[src/rtl/minimips_pkg.sv]
// Shared definitions for the MiniMIPS instruction-side blocks: instruction
// word width, the filler word served on invalid fetches, and the loader states.
package minimips_pkg;

    localparam int IWIDTH = 16;

    localparam logic [IWIDTH-1:0] NOP_WORD = 16'h0000;

    // LOAD: accepting the program stream. RUN: serving fetches to the core.
    typedef enum logic {
        LOAD = 1'b0,
        RUN  = 1'b1
    } loader_state_t;

endpackage

[src/rtl/imem_array.sv]
// Program store: DEPTH x IWIDTH register array with one synchronous write
// port and one asynchronous read port. Deliberately has no reset; the loader
// bounds every read with its word count, so stale contents are never served.
module imem_array #(
    parameter int IWIDTH = 16,
    parameter int DEPTH  = 30,
    parameter int AW     = 5
) (
    input  logic              clk,
    input  logic              we,
    input  logic [AW-1:0]     waddr,
    input  logic [IWIDTH-1:0] wdata,
    input  logic [AW-1:0]     raddr,
    output logic [IWIDTH-1:0] rdata
);

    logic [IWIDTH-1:0] mem [DEPTH];

    // Write port: store one program word on the accepting edge.
    always_ff @(posedge clk) begin
        if (we) begin
            mem[waddr] <= wdata;
        end
    end

    // Read port: zero-latency lookup; address codes past the last row read as zero.
    always_comb begin
        rdata = '0;
        if (int'(raddr) < DEPTH) begin
            rdata = mem[raddr];
        end
    end

endmodule

[src/rtl/instruction_loader_memory.sv]
// Instruction-side responder for MiniMIPS: takes a program as a stream of
// instruction words, then serves instruction = mem[PCounter] while running.
// Fetches at or beyond the loaded word count return NOP_WORD and set a
// sticky fault flag that only reset or reload clears.
module instruction_loader_memory #(
    parameter int                IWIDTH   = minimips_pkg::IWIDTH,
    parameter int                DEPTH    = 30,
    parameter int                PCW      = 32,
    parameter logic [IWIDTH-1:0] NOP_WORD = minimips_pkg::NOP_WORD
) (
    input  logic                         clk,
    input  logic                         reset,
    input  logic                         load_valid,
    input  logic [IWIDTH-1:0]            load_data,
    input  logic                         load_last,
    output logic                         load_ready,
    input  logic                         reload,
    input  logic [PCW-1:0]               PCounter,
    output logic [IWIDTH-1:0]            instruction,
    output logic                         run,
    output logic [$clog2(DEPTH+1)-1:0]   loaded_count,
    output logic                         fetch_fault
);

    import minimips_pkg::*;

    localparam int CW = $clog2(DEPTH + 1);
    localparam int AW = (DEPTH > 1) ? $clog2(DEPTH) : 1;

    loader_state_t state;
    loader_state_t next_state;

    logic              accept;
    logic              final_word;
    logic              in_range;
    logic [IWIDTH-1:0] rdata;

    // A word is taken only in LOAD; a simultaneous reload drops it.
    assign accept     = (state == LOAD) && load_valid && !reload;
    // Index DEPTH-1 fills the array, so it ends the load even without load_last.
    assign final_word = load_last || (loaded_count == CW'(DEPTH - 1));
    // Compare across the full PC width so large PCs never alias onto stored words.
    assign in_range   = (PCounter < PCW'(loaded_count));

    imem_array #(
        .IWIDTH (IWIDTH),
        .DEPTH  (DEPTH),
        .AW     (AW)
    ) u_imem_array (
        .clk   (clk),
        .we    (accept),
        .waddr (loaded_count[AW-1:0]),
        .wdata (load_data),
        .raddr (PCounter[AW-1:0]),
        .rdata (rdata)
    );

    // State register: reset always returns to LOAD.
    always_ff @(posedge clk or posedge reset) begin
        if (reset) begin
            state <= LOAD;
        end else begin
            state <= next_state;
        end
    end

    // Next state: reload wins over everything; the final accepted word enters RUN.
    always_comb begin
        next_state = state;
        if (reload) begin
            next_state = LOAD;
        end else if (accept && final_word) begin
            next_state = RUN;
        end
    end

    // Handshake outputs decoded purely from the state register.
    always_comb begin
        load_ready = 1'b0;
        run        = 1'b0;
        case (state)
            LOAD:    load_ready = 1'b1;
            RUN:     run        = 1'b1;
            default: begin
                load_ready = 1'b0;
                run        = 1'b0;
            end
        endcase
    end

    // Word counter: doubles as the write index and the upper bound for fetches.
    always_ff @(posedge clk or posedge reset) begin
        if (reset) begin
            loaded_count <= '0;
        end else if (reload) begin
            loaded_count <= '0;
        end else if (accept) begin
            loaded_count <= loaded_count + CW'(1);
        end
    end

    // Sticky fault: any out-of-range fetch sampled while running latches it.
    always_ff @(posedge clk or posedge reset) begin
        if (reset) begin
            fetch_fault <= 1'b0;
        end else if (reload) begin
            fetch_fault <= 1'b0;
        end else if ((state == RUN) && !in_range) begin
            fetch_fault <= 1'b1;
        end
    end

    // Fetch path: stored word only when running and inside the program, else NOP.
    always_comb begin
        instruction = NOP_WORD;
        if ((state == RUN) && in_range) begin
            instruction = rdata;
        end
    end

endmodule

[config.mk]
export PLATFORM = asap7
export DESIGN_NAME = instruction_loader_memory
export DESIGN_NICKNAME = d
export VERILOG_FILES = /design/src/rtl/minimips_pkg.sv /design/src/rtl/imem_array.sv /design/src/rtl/instruction_loader_memory.sv
export SDC_FILE = /design/constraint.sdc
export NUM_CORES = 1
export LEC_CHECK = 0
export BUFFER_PORTS_ARGS = -buffer_cell BUFx2_ASAP7_75t_R
export CAP_MARGIN = 15
export CORE_MARGIN = 1.2
export CORE_UTILIZATION = 65
export CORNER = TC
export DETAILED_ROUTE_END_ITERATION = 8
export MAX_ROUTING_LAYER = M5
export PLACE_DENSITY_LB_ADDON = 0.25
export SLEW_MARGIN = 20
export SYNTH_ARGS = -nofsm -noshare
export SYNTH_HDL_FRONTEND = slang
export SYNTH_SLANG_ARGS = --single-unit
[constraint.sdc]
# times in ps, capacitances in fF
create_clock -name clk -period 873 [get_ports clk]
set_clock_uncertainty 10 [all_clocks]
set_input_delay 43.65 -clock clk [delete_from_list [all_inputs] [get_ports clk]]
set_output_delay 43.65 -clock clk [all_outputs]
set_load 5 [all_outputs]
==> flow_summary_export.csv <==
group,metric,value,unit
clock_tree,postCtsSetupBuffers,0,
route,drc,0,
placed_design,place_area,325,sq um
clock_tree,clkSlewWorstSetupHoldPaths,19,ps
sta,hold_viol,2,
min_path,hold_path_depth,2,
clock_tree,cts-root-buf,"BUFx8",
placed_design,place_hpwl,4800,um
floorplanning,die_area,625,sq um
placed_design,gp_congestion,0.694,
sta,fin_crit_sh,64.7,%
critical_path,worstSetupEndpointType,"output pin",
sta,post-route-min-period,565,ps
synth,synth_area_per_cell,0.131,sq um
floorplanning,rows,83,
route,drt_iter0_markers,601,
critical_path,required,819,ps
sta,setup_ws,308,ps
global_route,gr-total-overflow,0,
global_route,grt_pass1_wl,11400,um
route,wl,7700,um
min_path,hp-class,"input port to flip-flop",
global_route,grt_max_degree,196,
power_and_ir_drop,vdd_drop_max,2.60,mV
route,num_vias,22600,
synth,synth.most_common_cell,"DFFHQNx1",
clock_tree,htreeDepth,1,
floorplanning,die_h,25.0,um
placed_design,preCtsSetupSlack,335,ps
job,cap_violations,0,
sta,finalSetupTns,0,ps
sta,setup_violations,0,
synth,synth_area,332,sq um
final_layout,finish.utilization,67.4,%
final_layout,area_growth,2.47,%
final_layout,diodes,0,
synth,ys.warnings.count,1,
global_route,grt_use_total,18.9,%
status,outcome,"finished, violations left",
sta,slew_violations,0,
clock_tree,numClockSinks,487,
global_route,grt_pass1_vias,19300,
floorplanning,die_w,25.0,um
power_and_ir_drop,p_leak,325,nW
clock_tree,numCtsBuffers,26,
status,violations,"negative hold slack",
placed_design,portBuffers,76,
sta,grt_setup_unrepaired,"false",
synth,synthCells,2529,
critical_path,startpoint_type,"input port",
final_layout,final_net_count,2497,
floorplanning,ios,77,
clock_tree,cts.path.max_buffers,3,
sta,max_freq,1.77,GHz
floorplanning,core_area,505,sq um
sta,max_slew_margin,21.1,%
synth,synth_area_leaders,"DFFHQNx1 42%, AO21x1 11%, NOR2x1 8.5%",
synth,ys_types,36,
clock_tree,cts_tree,"built",
critical_path,crit_arrival,511,ps
floorplanning,start_util,65.7,%
critical_path,reg2reg_depth,5,
route,wl_per_cell,2.93,um
final_layout,drive_gt1_share,27.4,%
synth,ys_ff_latch,487,
synth,synthTopCellsByCount,"480 x DFFHQNx1, 418 x AO21x1, 321 x NOR2x1, 264 x NAND2x1, 192 x OA21x2",
power_and_ir_drop,power_density,4230,nW/um^2
route,viasPerCell,8.59,
synth,yosys.area.top_type,"DFFHQNx1",
critical_path,crit_type,"input port to output pin",
sta,whs,-1.39,ps
synth,ys_seq_area_share,43.0,%
synth,synth_top_area_share,42.2,%
critical_path,path_max_fanout,35,
clock_tree,clock_latency,99,ps
route,antenna_left,0,
route,drt-pass1-iter-count,4,
final_layout,final_area,340,sq um
sta,worst_pin_slew,253,ps
synth,synth-main-ff-cell,"DFFHQNx1",
synth,postSynth.asyncResetShare,1.44,%
[routing by layer]
metal  wire, um  global-route usage (%)
M2         2830                    36.2
M3         3610                    29.0
M4         1110                    3.40
M5          151                    2.06
M6            0                       -
M7            0                       -
[metrics by stage]
| stage | total power [mW] | hold slack [ps] | cells |
|---|---|---|---|
| global route | 1.46 | 0.0561 | 2630 |
| floorplan | 0.923 | 27.2 | 2535 |
| finish | 1.44 | -1.39 | 2630 |
| detailed placement | 0.943 | 49.1 | 2562 |
| CTS | 1.44 | 0.990 | 2628 |
| global placement | 0.941 | 47.5 | 2562 |
[worst max-delay path: stages]
cell,delay [ps]
BUFx2,51
INVx2,94
NAND2x1,135
OA222x2,65
AO32x1,29
OA31x2,33
BUFx2,30
[repair_timing]
action	in CTS	in global routing
hold buffers	18	0
endpoints found under the hold margin	37	0
resized for setup	0	0
[final timing paths]
path                                    start                        to  slack (ps)
min in group asynchronous               reset           loaded_count[0]          22
worst max register to register          state   u_imem_array.mem[2][11]         414
max in group asynchronous               reset           loaded_count[4]         807
worst min register to register    fetch_fault               fetch_fault          50
worst min-delay path            load_data[11]  u_imem_array.mem[23][11]          -1
worst max-delay path              PCounter[1]           instruction[15]         308
[cell type report]
cell class / count / area, sq um
Inverter: 89 / 4.10
Sequential cell: 487 / 143
Tie cell: 7 / 0.306
Clock inverter: 9 / 1.36
Multi-Input combinational cell: 1716 / 166
Timing Repair Buffer: 117 / 9.84
Fill cell: 2479 / 165
Clock buffer: 39 / 11.0
Tap cell: 166 / 4.84
[sequential cells by signal, summed over array words and instances, names as in the netlist]
name	flops
fetch_fault	1
loaded_count	5
state	1
u_imem_array.mem	480
[cells in the final DEF (no fill, tap or decap), drive strengths merged, types with 11 or more instances in the layout]
master,instances
AO32,16
OA211,75
AOI22,11
BUF,156
INV,96
AND3,36
OR4,12
AO21,418
NOR2,321
OA31,16
AND2,179
AOI221,16
AOI21,85
OR3,24
OA21,192
OA222,27
DFFHQN,480
NAND2,264
[where the power goes]
part / leakage, nW / total (mW) / switching, mW / internal, mW
Clock: 18.4 / 0.513 / 0.241 / 0.272
Combinational: 203 / 0.172 / 0.0863 / 0.0854
Sequential: 104 / 0.753 / 0.0306 / 0.722
[logic make-up (layout without fill, tap and decap cells)]
group	count (synthesis)	after routing	share of synthesized area [%]
AOI/OAI and AO/OA	859	859	27.2
and+or+nand+nor	854	854	22.6
DFF	487	487	43.0
buffers and inverters	325	254	6.99
xor gates and xnor gates	3	3	0.149
other	1	7	0.0132
Note: power is estimated with default switching activity, not from simulation.
